[config.mk]
export PLATFORM = asap7
export DESIGN_NAME = sprite_motion_ctrl
export DESIGN_NICKNAME = d
export VERILOG_FILES = /design/src/rtl/sprite_motion_ctrl.sv
export SDC_FILE = /design/constraint.sdc
export NUM_CORES = 1
export LEC_CHECK = 0
export ABC_AREA = 1
export BUFFER_PORTS_ARGS = -buffer_cell BUFx4_ASAP7_75t_R
export CAP_MARGIN = 20
export CORE_ASPECT_RATIO = 0.6
export CORE_MARGIN = 1.2
export CORE_UTILIZATION = 40
export CORNER = WC
export CTS_BUF_LIST = BUFx2_ASAP7_75t_R BUFx4_ASAP7_75t_R BUFx8_ASAP7_75t_R
export CTS_CLUSTER_DIAMETER = 25
export DETAILED_ROUTE_END_ITERATION = 10
export GPL_TIMING_DRIVEN = 1
export PLACE_DENSITY = 0.69
export SLEW_MARGIN = 10
export SYNTH_ARGS = -nofsm -noshare
export SYNTH_HDL_FRONTEND = slang
export SYNTH_SLANG_ARGS = --single-unit
[constraint.sdc]
# times in ps, capacitances in fF
create_clock -name clk -period 1750 [get_ports clk]
set_input_delay 350 -clock clk [delete_from_list [all_inputs] [get_ports clk]]
set_output_delay 350 -clock clk [all_outputs]
set_load 1 [all_outputs]
[src/rtl/sprite_motion_ctrl.sv]
// Per-frame sprite scheduler: during vertical blanking it steps the sprite's
// bouncing top-left position and the animation bitmap select. Config writes
// land in shadow/pending registers and only reach the outputs at COMMIT, so
// the renderer never sees a change in the middle of a frame.
module sprite_motion_ctrl #(
  parameter int SCREEN_W    = 640,
  parameter int SCREEN_H    = 480,
  parameter int SPRITE_W    = 272,
  parameter int SPRITE_H    = 176,
  parameter int INIT_X      = 128,
  parameter int INIT_Y      = 128,
  parameter int ANIM_PERIOD = 16
) (
  input  logic       clk,
  input  logic       rst_n,
  input  logic       frame_start,
  input  logic       cfg_valid,
  output logic       cfg_ready,
  input  logic [1:0] cfg_addr,
  input  logic [9:0] cfg_data,
  output logic [9:0] sprite_x,
  output logic [9:0] sprite_y,
  output logic       anim_frame,
  output logic       overrun
);

  localparam logic [10:0] XMAX  = 11'(SCREEN_W - SPRITE_W);
  localparam logic [10:0] YMAX  = 11'(SCREEN_H - SPRITE_H);
  localparam int          CNT_W = (ANIM_PERIOD > 1) ? $clog2(ANIM_PERIOD) : 1;
  localparam logic [CNT_W-1:0] CNT_LAST = CNT_W'(ANIM_PERIOD - 1);

  typedef enum logic [1:0] {
    S_IDLE,
    S_CALC_X,
    S_CALC_Y,
    S_COMMIT
  } state_e;

  state_e state_q, state_d;

  logic             en_q, en_d;
  logic [3:0]       dx_q, dx_d;
  logic [3:0]       dy_q, dy_d;
  logic [9:0]       px_q, px_d;
  logic [9:0]       py_q, py_d;
  logic             px_pend_q, px_pend_d;
  logic             py_pend_q, py_pend_d;
  logic [9:0]       nx_q, nx_d;
  logic [9:0]       ny_q, ny_d;
  logic             dir_x_neg_q, dir_x_neg_d;
  logic             dir_y_neg_q, dir_y_neg_d;
  logic [9:0]       x_q, x_d;
  logic [9:0]       y_q, y_d;
  logic [CNT_W-1:0] anim_cnt_q, anim_cnt_d;
  logic             anim_q, anim_d;
  logic             overrun_q, overrun_d;

  logic             cfg_accept;
  logic [10:0]      step_x;
  logic [10:0]      step_y;

  // One bounce step on one axis. Result is {flip, new_pos}. The sum is taken
  // at 11 bits so an overshoot past the limit is seen instead of wrapping.
  function automatic logic [10:0] step_axis(input logic [9:0]  pos,
                                            input logic [3:0]  step,
                                            input logic        neg,
                                            input logic [10:0] lim);
    logic [10:0] sum;
    logic [9:0]  p;
    logic        flip;
    sum  = {1'b0, pos} + {7'b0, step};
    p    = pos;
    flip = 1'b0;
    if (step != 4'd0) begin
      if (!neg) begin
        if (sum >= lim) begin
          p    = lim[9:0];
          flip = 1'b1;
        end else begin
          p = sum[9:0];
        end
      end else begin
        if ({1'b0, pos} <= {7'b0, step}) begin
          p    = 10'd0;
          flip = 1'b1;
        end else begin
          p = pos - {6'b0, step};
        end
      end
    end
    return {flip, p};
  endfunction

  // Keep a host-written position inside the visible area.
  function automatic logic [9:0] clamp_pos(input logic [9:0]  v,
                                           input logic [10:0] lim);
    return ({1'b0, v} > lim) ? lim[9:0] : v;
  endfunction

  assign cfg_ready  = (state_q == S_IDLE);
  assign cfg_accept = cfg_valid && cfg_ready;
  assign step_x     = step_axis(x_q, dx_q, dir_x_neg_q, XMAX);
  assign step_y     = step_axis(y_q, dy_q, dir_y_neg_q, YMAX);

  assign sprite_x   = x_q;
  assign sprite_y   = y_q;
  assign anim_frame = anim_q;
  assign overrun    = overrun_q;

  // Frame sequencer: one pass through the three calculation steps per frame_start.
  always_comb begin
    state_d = state_q;
    case (state_q)
      S_IDLE:   if (frame_start) state_d = S_CALC_X;
      S_CALC_X: state_d = S_CALC_Y;
      S_CALC_Y: state_d = S_COMMIT;
      S_COMMIT: state_d = S_IDLE;
      default:  state_d = S_IDLE;
    endcase
  end

  // Shadow writes, per-axis position stepping, commit and animation.
  always_comb begin
    en_d        = en_q;
    dx_d        = dx_q;
    dy_d        = dy_q;
    px_d        = px_q;
    py_d        = py_q;
    px_pend_d   = px_pend_q;
    py_pend_d   = py_pend_q;
    nx_d        = nx_q;
    ny_d        = ny_q;
    dir_x_neg_d = dir_x_neg_q;
    dir_y_neg_d = dir_y_neg_q;
    x_d         = x_q;
    y_d         = y_q;
    anim_cnt_d  = anim_cnt_q;
    anim_d      = anim_q;
    // A frame_start that lands mid-calculation is dropped but remembered.
    overrun_d   = overrun_q | (frame_start && (state_q != S_IDLE));

    if (cfg_accept) begin
      case (cfg_addr)
        2'd0: en_d = cfg_data[0];
        2'd1: begin
          px_d      = clamp_pos(cfg_data, XMAX);
          px_pend_d = 1'b1;
        end
        2'd2: begin
          py_d      = clamp_pos(cfg_data, YMAX);
          py_pend_d = 1'b1;
        end
        2'd3: begin
          dx_d = cfg_data[3:0];
          dy_d = cfg_data[7:4];
        end
      endcase
    end

    case (state_q)
      S_CALC_X: begin
        // A pending host value wins and leaves the bounce direction alone.
        if (px_pend_q) begin
          nx_d = px_q;
        end else if (en_q) begin
          nx_d        = step_x[9:0];
          dir_x_neg_d = dir_x_neg_q ^ step_x[10];
        end else begin
          nx_d = x_q;
        end
      end
      S_CALC_Y: begin
        if (py_pend_q) begin
          ny_d = py_q;
        end else if (en_q) begin
          ny_d        = step_y[9:0];
          dir_y_neg_d = dir_y_neg_q ^ step_y[10];
        end else begin
          ny_d = y_q;
        end
      end
      S_COMMIT: begin
        x_d       = nx_q;
        y_d       = ny_q;
        px_pend_d = 1'b0;
        py_pend_d = 1'b0;
        if (en_q) begin
          if (anim_cnt_q == CNT_LAST) begin
            anim_cnt_d = '0;
            anim_d     = ~anim_q;
          end else begin
            anim_cnt_d = anim_cnt_q + 1'b1;
          end
        end
      end
      default: ;
    endcase
  end

  // State and register update; reset wins in every state and aborts a frame.
  always_ff @(posedge clk) begin
    if (!rst_n) begin
      state_q     <= S_IDLE;
      en_q        <= 1'b1;
      dx_q        <= 4'd2;
      dy_q        <= 4'd1;
      px_q        <= '0;
      py_q        <= '0;
      px_pend_q   <= 1'b0;
      py_pend_q   <= 1'b0;
      nx_q        <= 10'(INIT_X);
      ny_q        <= 10'(INIT_Y);
      dir_x_neg_q <= 1'b0;
      dir_y_neg_q <= 1'b0;
      x_q         <= 10'(INIT_X);
      y_q         <= 10'(INIT_Y);
      anim_cnt_q  <= '0;
      anim_q      <= 1'b0;
      overrun_q   <= 1'b0;
    end else begin
      state_q     <= state_d;
      en_q        <= en_d;
      dx_q        <= dx_d;
      dy_q        <= dy_d;
      px_q        <= px_d;
      py_q        <= py_d;
      px_pend_q   <= px_pend_d;
      py_pend_q   <= py_pend_d;
      nx_q        <= nx_d;
      ny_q        <= ny_d;
      dir_x_neg_q <= dir_x_neg_d;
      dir_y_neg_q <= dir_y_neg_d;
      x_q         <= x_d;
      y_q         <= y_d;
      anim_cnt_q  <= anim_cnt_d;
      anim_q      <= anim_d;
      overrun_q   <= overrun_d;
    end
  end

endmodule

==> results.txt, run 1 <==
----------------------------------------------------
[Place]
  Number of buffer cells added on primary ports ... 38
  Detail Placement HPWL ... 1.252 mm
  Instance count after placement with tap cells included ... 720
  GP Congestion ... 0.5734
  Instance area at placement ... 79.68 um2

[Floorplan]
  Core box area ... 189.9 um2
  Placement Rows ... 39
  Die ar. ... 271.4 um2
  Die Y ... 13.25 um
  Starting Density ... 41.32%
  Io pins ... 39
  Die X ... 20.48 um

[CTS]
  CTS sink count ... 79
  Cell at the root of the clock tree ... BUFx4_ASAP7_75t_R
  Clock transition at the registers of the reported paths ... 39 ps
  # resized after CTS ... 0
  Later-pin clock latency in the skew report ... 93 ps
  Hold_buf cts ... 0
  Buffer count from post-CTS setup fixing ... 0
  Maximum count of clock buffers along a single path ... 2
  TritonCTS clock tree ... built
  H-tree depth ... 3
  Inserted Clock Buffers ... 9

[Final layout]
  Antenna Diode Count ... 0
  Post-layout net count ... 675
  Layout Cell Area excl Fill ... 81.11 um2
  Final standard cell count with taps included and fillers excluded ... 735
  Ratio of cells with drive above 1 in the final layout ... 29.53%
  Area delta synth->final ... 3.362%

[Pwr]
  Portion of total power attributed to the clock network ... 24.5%
  Internal power summed over all cells ... 67.26 uW
  Fraction of power consumed by combinational cells ... 26.4%
  Sw frac ... 30.02%
  Peak ir drop on the vdd network ... 391.5 uV
  LEAKAGE ... 1082 nW
  Net switching power ... 29.32 uW
  Fraction of power consumed by sequential logic ... 49.1%
  Power Density ... 1204 mW/mm2

[Global routing]
  Overall overflow remaining after global route ... 0
  Vias in the first global route ... 5115
  First-pass GRT wire length ... 2.571 mm
  Maximum number of pins on one net before global-route repair ... 43
  GRT Util Overall ... 7.294%

[Synthesis]
  Number of distinct library cells after synthesis ... 36
  Seq/Total Area, Yosys ... 29.36%
  Asr flop ratio synth ... 0%
  Synthesized area ... 78.47 um2
  Post-synthesis area per instance ... 0.1175 um2
  Primary flip-flop cell chosen by synthesis mapping ... DFFHQNx1_ASAP7_75t_R
  Number of register bits inferred by synthesis ... 79
  Synthesized instance count ... 668
  Count of warnings emitted by yosys ... 1
  Syn Nets ... 690

[Timing]
  Period utilization ... 39.31%
  Minimum period implied by the final worst setup slack ... 687.9 ps
  Total Negative Setup Slacks ... 0 ps
  RSZ-0062 raised after global routing ... no
  Worst slew margin relative to its limit ... 15.49%
  Final hold viol count ... 0
  Final clock skew ... 7.469 ps
  Max Freq ... 1.454 GHz
  Number of pins with negative max-slew slack in the final report ... 0
  Number of setup violations in the final report ... 0
  Pin slew with the least headroom to its limit ... 270.4 ps
  Smallest hold slack ... 91.74 ps

[Setup path]
  Crit Path Class ... reg -> out
  Max FO, Critical Path ... 7
  Critical Path RT ... 1400 ps
  Worst Reg-to-Reg Cells ... 11
  Data arrival time of the critical path ... 338 ps
  Kind of capture point of the worst setup path ... output pin
  Element type at the critical path start ... flip-flop

[Outcome]
  Run status ... finished, final reports clean

[Detailed routing]
  Overall via count from detail_route ... 5532
  First-pass DRT Iterations ... 4
  Number of routed nets with antenna violations ... 0
  Wire length per cell ... 2.173 um
  Number of vias per cell after detailed routing ... 7.527
  Total DRC errors in the routed layout ... 0
  Final Routed Wirelength ... 1.597 mm
  Starting DRC count in detailed routing ... 136

[Hold path]
  Min-Delay Path Depth ... 2
  Worst min-delay path class ... reg -> reg

[Flow run]
  Number of violations of the max-capacitance limit ... 0

----------------------------------------------------
## Yosys cell counts (3+ instances only)
library cell          instances  share of area (%)
INVx1_ASAP7_75t_R            95                5.3
DFFHQNx1_ASAP7_75t_R         79                 29
AO21x1_ASAP7_75t_R           68                7.6
AOI21x1_ASAP7_75t_R          58                8.6
BUFx2_ASAP7_75t_R            56                5.2
OA21x2_ASAP7_75t_R           55                7.2
NOR2x1_ASAP7_75t_R           41                4.6
NAND2x1_ASAP7_75t_R          39                4.3
OAI21x1_ASAP7_75t_R          34                5.1
OA211x2_ASAP7_75t_R          26                3.9
XOR2x2_ASAP7_75t_R           25                5.1
AND3x1_ASAP7_75t_R           13                1.4
OR3x1_ASAP7_75t_R            13                1.4
AND2x2_ASAP7_75t_R           10                1.1
FAx1_ASAP7_75t_R              6                1.6
NAND3x1_ASAP7_75t_R           6                1.2
XNOR2x2_ASAP7_75t_R           6                1.2
BUFx3_ASAP7_75t_R             5               0.56
OR4x1_ASAP7_75t_R             5               0.65
AND4x1_ASAP7_75t_R            4               0.52
INVx2_ASAP7_75t_R             3               0.22
MAJx2_ASAP7_75t_R             3               0.50
NAND2x2_ASAP7_75t_R           3               0.56
## power groups by stage
stage	combinational (mW)	sequential [mW]	clock [mW]
final	0.0258	0.0480	0.0239
after global routing	0.0271	0.0481	0.0251
after CTS	0.0258	0.0480	0.0240
after detailed placement	0.0257	0.0496	0
after global placement	0.0254	0.0496	0
after floorplan	0.0240	0.0484	0
## final timing paths
path | from | end | slack [ps]
worst max-delay path | sprite_y[6] | sprite_y[6] | 1062
worst min-delay path | ny_q[0] | sprite_y[0] | 92
worst max register to register | sprite_x[1] | dir_x_neg_q | 1104
worst min register to register | ny_q[0] | sprite_y[0] | 92
## critical path, cell delays in order (launching register included)
cell,delay (ps)
DFFHQNx1_ASAP7_75t_R,130
INVx1_ASAP7_75t_R,56
BUFx4_ASAP7_75t_R,57
## layout make-up
type | instances | area [um2]
multi-input cells | 424 | 45.91
clock buffers | 11 | 1.166
flip-flops and latches | 79 | 23.04
fillers | 921 | 108.8
inverters | 100 | 4.505
clock inverters | 4 | 0.2624
well taps | 78 | 2.274
repair buffers | 39 | 3.951
## routing by layer
metal / global-route usage (%) / up-vias / wire [um]
M7: 0 / - / 0
M4: 2.358 / 39 / 176
M6: 0 / 0 / 0
M1: - / 2128 / -
M2: 19.27 / 3020 / 711
M3: 12.78 / 345 / 677
M5: 1.333 / 0 / 31
## cell usage in the layout, fill, tap and decap left out, types with 5 or more instances in the layout
cell type | Yosys | routed
XNOR2x2_ASAP7_75t_R | 6 | 6
INVx1_ASAP7_75t_R | 95 | 94
NAND3x1_ASAP7_75t_R | 6 | 6
NOR2x1_ASAP7_75t_R | 41 | 41
DFFHQNx1_ASAP7_75t_R | 79 | 79
AND2x2_ASAP7_75t_R | 10 | 10
FAx1_ASAP7_75t_R | 6 | 6
OAI21x1_ASAP7_75t_R | 34 | 34
INVx2_ASAP7_75t_R | 3 | 6
AND3x1_ASAP7_75t_R | 13 | 13
OA211x2_ASAP7_75t_R | 26 | 26
OA21x2_ASAP7_75t_R | 55 | 55
BUFx4_ASAP7_75t_R | 1 | 47
XOR2x2_ASAP7_75t_R | 25 | 25
NAND2x1_ASAP7_75t_R | 39 | 39
AOI21x1_ASAP7_75t_R | 58 | 58
OR4x1_ASAP7_75t_R | 5 | 5
OR3x1_ASAP7_75t_R | 13 | 13
AO21x1_ASAP7_75t_R | 68 | 68
## flip-flops by register name (all words and copies together), names as in the netlist, 9 cells and up
signal,count
nx_q,10
ny_q,10
px_q,9
py_q,9
sprite_x,10
sprite_y,10
## per-stage QoR
| step | power, mW | worst slack (ps) | utilization (%) |
|---|---|---|---|
| floorplan | 0.07236 | 1124 | - |
| global placement | 0.07499 | 1050 | 41.95 |
| detailed placement | 0.07536 | 1034 | 41.95 |
| CTS | 0.09773 | 1060 | 42.71 |
| global route | 0.1004 | 1045 | 42.71 |
| finish | 0.09766 | 1062 | 42.71 |
## cell families after synthesis
kind of cell,count (synthesis),share of synthesized area [%]
compound gates,245,33.17
buf+inv,165,12.13
simple gates,139,16.95
flops,79,29.36
xor+xnor,31,6.336
fa+ha+maj,9,2.062
No activity file was read; power rests on OpenSTA's default activity.
==> run 2: changes to the inputs <==
Clock period 1750 ps to 660 ps, I/O delays scaled along.
==> results.txt, run 2 (synthesis results as in run 1) <==
----------------------------------------------------
[Setup path]
  Capturing element of the worst setup path ... ny_q[5] (was sprite_y[6])
  Data arrival time of the critical path ... 683 ps (was 338 ps)
  Chain of cells forming the critical path ... INVx1 -> FAx1 -> INVx1 -> NAND3x1 -> AOI21x1 -> XOR2x2 -> OAI21x1 -> NAND2x1 -> OA21x2 -> OAI21x1 -> AOI21x1 (was INVx1 -> BUFx4)
  Highest cell delay on the worst timing path ... 97 ps (was 130 ps)
  Worst Reg-to-Reg Cells ... 11 (unchanged)
  R2r endpoint ... ny_q[5] (was dir_x_neg_q)
  Launching element of the worst setup path ... dy_q[1] (was sprite_y[6])
  Kind of capture point of the worst setup path ... flip-flop (was output pin)
  Crit Reg-Reg Startpoint ... dy_q[1] (was sprite_x[1])
  Crit Path Class ... reg -> reg (was reg -> out)
  Slowest stage cell on the critical path ... DFFHQNx1_ASAP7_75t_R (unchanged)
  Critical Path RT ... 734 ps (was 1400 ps)
  Element type at the critical path start ... flip-flop (unchanged)
  Flop2flop setup slack ... 51 ps (was 1104 ps)
  Max FO, Critical Path ... 5 (was 7)

[Timing]
  Total Negative Setup Slacks ... 0 ps (unchanged)
  Max Freq ... 1.643 GHz
  Number of pins with negative max-slew slack in the final report ... 0 (unchanged)
  Minimum period implied by the final worst setup slack ... 608.7 ps
  Period utilization ... 92.23%
  RSZ-0062 raised after global routing ... no (unchanged)
  Number of setup violations in the final report ... 0 (unchanged)
  Pin slew with the least headroom to its limit ... 235.2 ps (was 270.4 ps)
  Final clock skew ... 7.709 ps (was 7.469 ps)
  Final hold viol count ... 0 (unchanged)
  Worst slew margin relative to its limit ... 26.51% (was 15.49%)

[CTS]
  Hold_buf cts ... 0 (unchanged)
  TritonCTS clock tree ... built (unchanged)
  Later-pin clock latency in the skew report ... 97 ps (was 93 ps)
  Cell at the root of the clock tree ... BUFx4_ASAP7_75t_R (unchanged)
  Clock transition at the registers of the reported paths ... 40 ps (was 39 ps)
  CTS sink count ... 79 (unchanged)
  H-tree depth ... 3 (unchanged)
  Maximum count of clock buffers along a single path ... 2 (unchanged)
  Inserted Clock Buffers ... 9 (unchanged)
  Buffer count from post-CTS setup fixing ... 0 (unchanged)
  # resized after CTS ... 0 (unchanged)

[Floorplan]
  Die X ... 20.48 um (unchanged)
  Die Y ... 13.25 um (unchanged)
  Die ar. ... 271.4 um2 (unchanged)
  Io pins ... 39 (unchanged)
  Placement Rows ... 39 (unchanged)
  Starting Density ... 41.32% (unchanged)
  Core box area ... 189.9 um2 (unchanged)

[Detailed routing]
  Final Routed Wirelength ... 1.602 mm (was 1.597 mm)
  Number of routed nets with antenna violations ... 0 (unchanged)
  Wire length per cell ... 2.156 um (was 2.173 um)
  First-pass DRT Iterations ... 4 (unchanged)
  Overall via count from detail_route ... 5639 (was 5532)
  Number of vias per cell after detailed routing ... 7.590 (was 7.527)
  Total DRC errors in the routed layout ... 0 (unchanged)
  Starting DRC count in detailed routing ... 111 (was 136)

[Final layout]
  Number of filler instances in the final layout ... 928 (was 921)
  Utilization after layout ... 43.18% (was 42.71%)
  Ratio of cells with drive above 1 in the final layout ... 30.38% (was 29.53%)
  Storage cell area ... 23.04 um2 (unchanged)
  Antenna Diode Count ... 0 (unchanged)
  Area delta synth->final ... 4.496% (was 3.362%)
  Final standard cell count with taps included and fillers excluded ... 743 (was 735)
  Most frequent cells in the layout ... INVx1_ASAP7_75t_R, DFFHQNx1_ASAP7_75t_R, AO21x1_ASAP7_75t_R (unchanged)
  Post-layout net count ... 682 (was 675)
  Area occupied by multi-input gates ... 45.91 um2 (unchanged)
  Most common library cell in the layout ignoring fill and taps ... INVx1_ASAP7_75t_R (unchanged)

[Global routing]
  First-pass GRT wire length ... 2.541 mm (was 2.571 mm)
  Vias in the first global route ... 5048 (was 5115)
  GRT Util Overall ... 7.191% (was 7.294%)
  Maximum number of pins on one net before global-route repair ... 43 (unchanged)
  Overall overflow remaining after global route ... 0 (unchanged)

[Hold path]
  Worst min-delay path class ... reg -> reg (unchanged)

[Pwr]
  LEAKAGE ... 1098 nW (was 1082 nW)
  Peak ir drop on the vdd network ... 1223 uV (was 391.5 uV)
  Power Density ... 3197 mW/mm2 (was 1204 mW/mm2)

[Place]
  Instance count after placement with tap cells included ... 727 (was 720)
  Number of buffer cells added on primary ports ... 38 (unchanged)
  GP Congestion ... 0.5634 (was 0.5734)
  Detail Placement HPWL ... 1.258 mm (was 1.252 mm)

[Outcome]
  Run status ... finished, final reports clean (unchanged)

[Flow run]
  Number of violations of the max-capacitance limit ... 0 (unchanged)

----------------------------------------------------
==> run 2: cell count changes in the layout (fill, tap and decap cells not counted) <==
cell                      previous run  this run
INVx2_ASAP7_75t_R                    6         4
BUFx8_ASAP7_75t_R                    1         0
INVx6_ASAP7_75t_R                    0         2
INVx3_ASAP7_75t_R                    3         2
BUFx2_ASAP7_75t_R                    2         8
INVx4_ASAP7_75t_R                    1         4
CKINVDCx5p33_ASAP7_75t_R             0         1
==> run 2: area by class of cell <==
class	count	share of cell area, %
sequential	79	28.09
timing repair buffer	46	5.441
inverter	100	5.494
multi-input combinational	424	55.99
clock buffer	9	1.120
tap	78	2.774
clock inverter	7	1.085
==> run 2: worst min-delay path by stage <==
| stage | startpoint | endpoint | slack [ps] | cells past startpoint |
|---|---|---|---|---|
| after floorplan | sprite_x[9] | sprite_x[9] | 87 | 1 |
| after global placement | sprite_y[0] | sprite_y[0] | 94 | 1 |
| after detailed placement | sprite_x[9] | sprite_x[9] | 96 | 1 |
| after CTS | nx_q[6] | sprite_x[6] | 94 | 2 |
| after global routing | frame_start | state_q[0] | 90 | 2 |
| final | nx_q[6] | sprite_x[6] | 93 | 2 |
==> run 2: critical path, delay by kind of cell (launching register included) <==
family | cells | cell delay, ps
compound gates | 5 | 143
buf+inv | 2 | 107
simple gates | 2 | 99
flops | 1 | 97
fa+ha+maj | 1 | 79
xor+xnor | 1 | 60
==> run 2: per-layer routing <==
layer	up-vias	share of wire [%]	global-route usage [%]	wire [um]
M5	0	1.7	1.138	28
M7	-	0	0	0
M3	371	42	12.28	674
M2	3085	45	19.78	723
M6	0	0	0	0
M1	2145	-	-	-
M4	38	11	2.040	176
==> run 2: stage by stage <==
stage	area, um2	hold WS [ps]	worst slack [ps]	total power, mW
2_1_floorplan	78.47	87.44	81.83	0.1901
3_3_place_gp	80.19	94.01	75.64	0.1976
3_5_place_dp	80.19	95.94	59.92	0.1984
4_1_cts	82.00	94.17	54.38	0.2625
5_1_grt	82.00	90.12	33.39	0.2696
6_report	82.00	93.45	51.30	0.2621
==> run 2: where the power goes <==
group	switching, mW	leakage [nW]	internal, mW
logic	0.0341	861	0.0326
clock network	0.0437	26.3	0.0244
registers	0.00646	211	0.120
total	0.0843	1100	0.177
==> run 3: changes to the inputs <==
Settings changed: ABC_AREA 1 to unset.
==> results.txt, run 3 <==
----------------------------------------------------
[Setup path]
  Slowest stage cell on the critical path ... DFFHQNx1_ASAP7_75t_R (unchanged)
  Critical path buffer and inverter count ... 2 (unchanged)
  Kind of capture point of the worst setup path ... flip-flop (unchanged)
  Library cell appearing most often on the critical path ... INVx1_ASAP7_75t_R
  Chain of cells forming the critical path ... INVx1 -> NOR2x1 -> FAx1 -> INVx1 -> OA211x2 -> OR3x1 -> AND2x2 -> XNOR2x2 -> AO221x1 -> AO32x1 (was INVx1 -> FAx1 -> INVx1 -> NAND3x1 -> AOI21x1 -> XOR2x2 -> OAI21x1 -> NAND2x1 -> OA21x2 -> OAI21x1 -> AOI21x1)
  Capturing element of the worst setup path ... ny_q[5] (unchanged)
  Cell count along the critical path ... 10 (was 11)
  Worst Reg-to-Reg Cells ... 10 (was 11)
  Data arrival time of the critical path ... 662 ps (was 683 ps)
  Max FO, Critical Path ... 4 (was 5)
  Worst path top cell family by delay ... compound AO/OA/AOI/OAI gates (unchanged)
  Crit Path Class ... reg -> reg (unchanged)
  R2r endpoint ... ny_q[5] (unchanged)
  Highest cell delay on the worst timing path ... 104 ps (was 97 ps)
  Flop2flop setup slack ... 72 ps (was 51 ps)
  Launching element of the worst setup path ... sprite_y[0] (was dy_q[1])
  Element type at the critical path start ... flip-flop (unchanged)
  Crit Reg-Reg Startpoint ... sprite_y[0] (was dy_q[1])
  Critical Path RT ... 734 ps (about the same)

[Final layout]
  Final standard cell count with taps included and fillers excluded ... 687 (was 743)
  Most frequent cells in the layout ... DFFHQNx1_ASAP7_75t_R, INVx1_ASAP7_75t_R, OA211x2_ASAP7_75t_R (was INVx1_ASAP7_75t_R, DFFHQNx1_ASAP7_75t_R, AO21x1_ASAP7_75t_R)
  Layout Cell Area excl Fill ... 78.66 um2 (was 82.00 um2)
  Utilization after layout ... 41.79% (was 43.18%)
  Post-layout net count ... 627 (was 682)
  Number of filler instances in the final layout ... 922 (was 928)
  Area delta synth->final ... 1.869% (was 4.496%)
  Most common library cell in the layout ignoring fill and taps ... DFFHQNx1_ASAP7_75t_R (was INVx1_ASAP7_75t_R)
  Ratio of cells with drive above 1 in the final layout ... 39.08% (was 30.38%)
  Antenna Diode Count ... 0 (unchanged)

[Synthesis]
  Synth top cells by count ... BUFx2_ASAP7_75t_R, DFFHQNx1_ASAP7_75t_R, INVx1_ASAP7_75t_R (was INVx1_ASAP7_75t_R, DFFHQNx1_ASAP7_75t_R, AO21x1_ASAP7_75t_R)
  Synthesized instance count ... 637 (was 668)
  Seq/Total Area, Yosys ... 29.83% (was 29.36%)
  Synth area leaders ... DFFHQNx1_ASAP7_75t_R, OA211x2_ASAP7_75t_R, BUFx2_ASAP7_75t_R (was DFFHQNx1_ASAP7_75t_R, AOI21x1_ASAP7_75t_R, AO21x1_ASAP7_75t_R)
  Most used standard cell by instance count after synthesis ... BUFx2_ASAP7_75t_R (was INVx1_ASAP7_75t_R)
  Number of distinct library cells after synthesis ... 35 (was 36)
  Post-synth top area share ... 29.83% (was 29.36%)
  Asr flop ratio synth ... 0% (unchanged)
  Number of register bits inferred by synthesis ... 79 (unchanged)
  Synthesized area ... 77.22 um2 (was 78.47 um2)
  Post-synthesis area per instance ... 0.1212 um2 (was 0.1175 um2)
  Primary flip-flop cell chosen by synthesis mapping ... DFFHQNx1_ASAP7_75t_R (unchanged)
  Count of warnings emitted by yosys ... 1 (unchanged)
  Cell type with the highest aggregate area in the netlist ... DFFHQNx1_ASAP7_75t_R (unchanged)
  Syn Nets ... 659 (was 690)

[Place]
  Number of buffer cells added on primary ports ... 38 (unchanged)
  GP Congestion ... 0.5809 (was 0.5634)
  Instance area at placement ... 77.03 um2 (was 80.19 um2)
  Instance count after placement with tap cells included ... 670 (was 727)
  Detail Placement HPWL ... 1.261 mm (was 1.258 mm)
  Post-Place Setup Slack ... 78.62 ps (was 59.92 ps)

[Timing]
  Max Freq ... 1.701 GHz (was 1.643 GHz)
  Worst slew margin relative to its limit ... 25.29% (was 26.51%)
  Pin slew with the least headroom to its limit ... 239.1 ps (was 235.2 ps)
  Setup slack after layout ... 72.07 ps (was 51.30 ps)
  Period utilization ... 89.08% (was 92.23%)
  Minimum period implied by the final worst setup slack ... 587.9 ps (was 608.7 ps)
  Number of pins with negative max-slew slack in the final report ... 0 (unchanged)
  Number of setup violations in the final report ... 0 (unchanged)
  Total Negative Setup Slacks ... 0 ps (unchanged)
  RSZ-0062 raised after global routing ... no (unchanged)
  Final clock skew ... 6.350 ps (was 7.709 ps)
  Final hold viol count ... 0 (unchanged)
  Smallest hold slack ... 95.10 ps (was 93.45 ps)

[Pwr]
  Net switching power ... 71.56 uW (was 84.26 uW)
  Power Density ... 3090 mW/mm2 (was 3197 mW/mm2)
  LEAKAGE ... 1088 nW (was 1098 nW)
  Internal power summed over all cells ... 170.4 uW (was 176.8 uW)
  Sw frac ... 29.44% (was 32.15%)
  Power consumption ... 243.1 uW (was 262.1 uW)
  Fraction of power consumed by sequential logic ... 52.0% (was 48.2%)
  Peak ir drop on the vdd network ... 957.5 uV (was 1223 uV)
  Fraction of power consumed by combinational cells ... 22.5% (was 25.8%)
  Portion of total power attributed to the clock network ... 25.5% (was 26.0%)

[Detailed routing]
  Total DRC errors in the routed layout ... 0 (unchanged)
  Overall via count from detail_route ... 5452 (was 5639)
  Number of routed nets with antenna violations ... 0 (unchanged)
  Starting DRC count in detailed routing ... 173 (was 111)
  Wire length per cell ... 2.416 um (was 2.156 um)
  Number of vias per cell after detailed routing ... 7.936 (was 7.590)
  Final Routed Wirelength ... 1.660 mm (was 1.602 mm)
  First-pass DRT Iterations ... 4 (unchanged)

[CTS]
  H-tree depth ... 3 (unchanged)
  Inserted Clock Buffers ... 9 (unchanged)
  # resized after CTS ... 0 (unchanged)
  Maximum count of clock buffers along a single path ... 2 (unchanged)
  Buffer count from post-CTS setup fixing ... 0 (unchanged)
  Hold_buf cts ... 0 (unchanged)
  Later-pin clock latency in the skew report ... 95 ps (was 97 ps)
  Clock transition at the registers of the reported paths ... 38 ps (was 40 ps)
  CTS sink count ... 79 (unchanged)
  TritonCTS clock tree ... built (unchanged)
  Cell at the root of the clock tree ... BUFx4_ASAP7_75t_R (unchanged)

[Floorplan]
  Starting Density ... 41.03% (was 41.32%)
  Die ar. ... 267.7 um2 (was 271.4 um2)
  Placement Rows ... 39 (unchanged)
  Core box area ... 188.2 um2 (was 189.9 um2)
  Die X ... 20.34 um (was 20.48 um)
  Io pins ... 39 (unchanged)
  Die Y ... 13.16 um (was 13.25 um)

[Global routing]
  First-pass GRT wire length ... 2.544 mm (was 2.541 mm)
  Maximum number of pins on one net before global-route repair ... 46 (was 43)
  GRT Util Overall ... 7.424% (was 7.191%)
  Overall overflow remaining after global route ... 0 (unchanged)
  Vias in the first global route ... 4778 (was 5048)

[Flow run]
  Number of violations of the max-capacitance limit ... 0 (unchanged)

[Outcome]
  Run status ... finished, final reports clean (unchanged)

[Hold path]
  HP Start ... frame_start (was nx_q[6])
  Worst min-delay path class ... in -> reg (was reg -> reg)

----------------------------------------------------
[run 3: worst reg2reg max path, delay by kind of cell (launching register included)]
family / cells / stage delay (ps)
AO/OA/AOI/OAI: 3 / 145
adder cells (fa/ha/maj): 1 / 65
AND/OR/NAND/NOR: 3 / 130
XOR/XNOR: 1 / 44
flip-flops: 1 / 104
buffers and inverters: 2 / 79
[run 3: logic make-up after synthesis]
| family | share of synthesized area (%) |
|---|---|
| adders and majority gates | 2.776 |
| and+or+nand+nor | 18.66 |
| xor gates and xnor gates | 5.816 |
| AOI/OAI and AO/OA | 30.21 |
| DFF | 29.83 |
| buffers and inverters | 12.71 |
[run 3: worst min path at each step]
stage,end,slack [ps],cells past startpoint
finish,state_q[0],95,2
CTS,state_q[0],92,2
floorplan,anim_cnt_q[1],94,2
global route,state_q[0],88,2
global placement,anim_cnt_q[0],96,2
detailed placement,anim_cnt_q[1],97,2
[run 3: area by class of cell]
class                      count  area (um2)  area share (%)
clock buffer                   9      0.9185           1.168
timing repair buffer          45       4.520           5.746
multi-input combinational    400       44.37           56.40
clock inverter                 6      0.4520          0.5746
inverter                      70       3.091           3.930
tap                           78       2.274           2.892
sequential                    79       23.04           29.29
[run 3: power by group through the flow]
| stage | sequential, mW | clock, mW | combinational (mW) |
|---|---|---|---|
| final | 0.126 | 0.0621 | 0.0547 |
| after global routing | 0.127 | 0.0663 | 0.0571 |
| after floorplan | 0.128 | 0 | 0.0519 |
| after detailed placement | 0.131 | 0 | 0.0542 |
| after global placement | 0.131 | 0 | 0.0536 |
| after CTS | 0.126 | 0.0629 | 0.0544 |
[run 3: layer usage]
| layer | up-vias | global-route usage, % | routed length (um) |
|---|---|---|---|
| M7 | - | 0 | 0 |
| M6 | 0 | 0 | 0 |
| M5 | 0 | 1.161 | 20 |
| M4 | 31 | 2.382 | 204 |
| M3 | 408 | 12.18 | 678 |
| M2 | 2933 | 20.77 | 756 |
| M1 | 2080 | - | - |
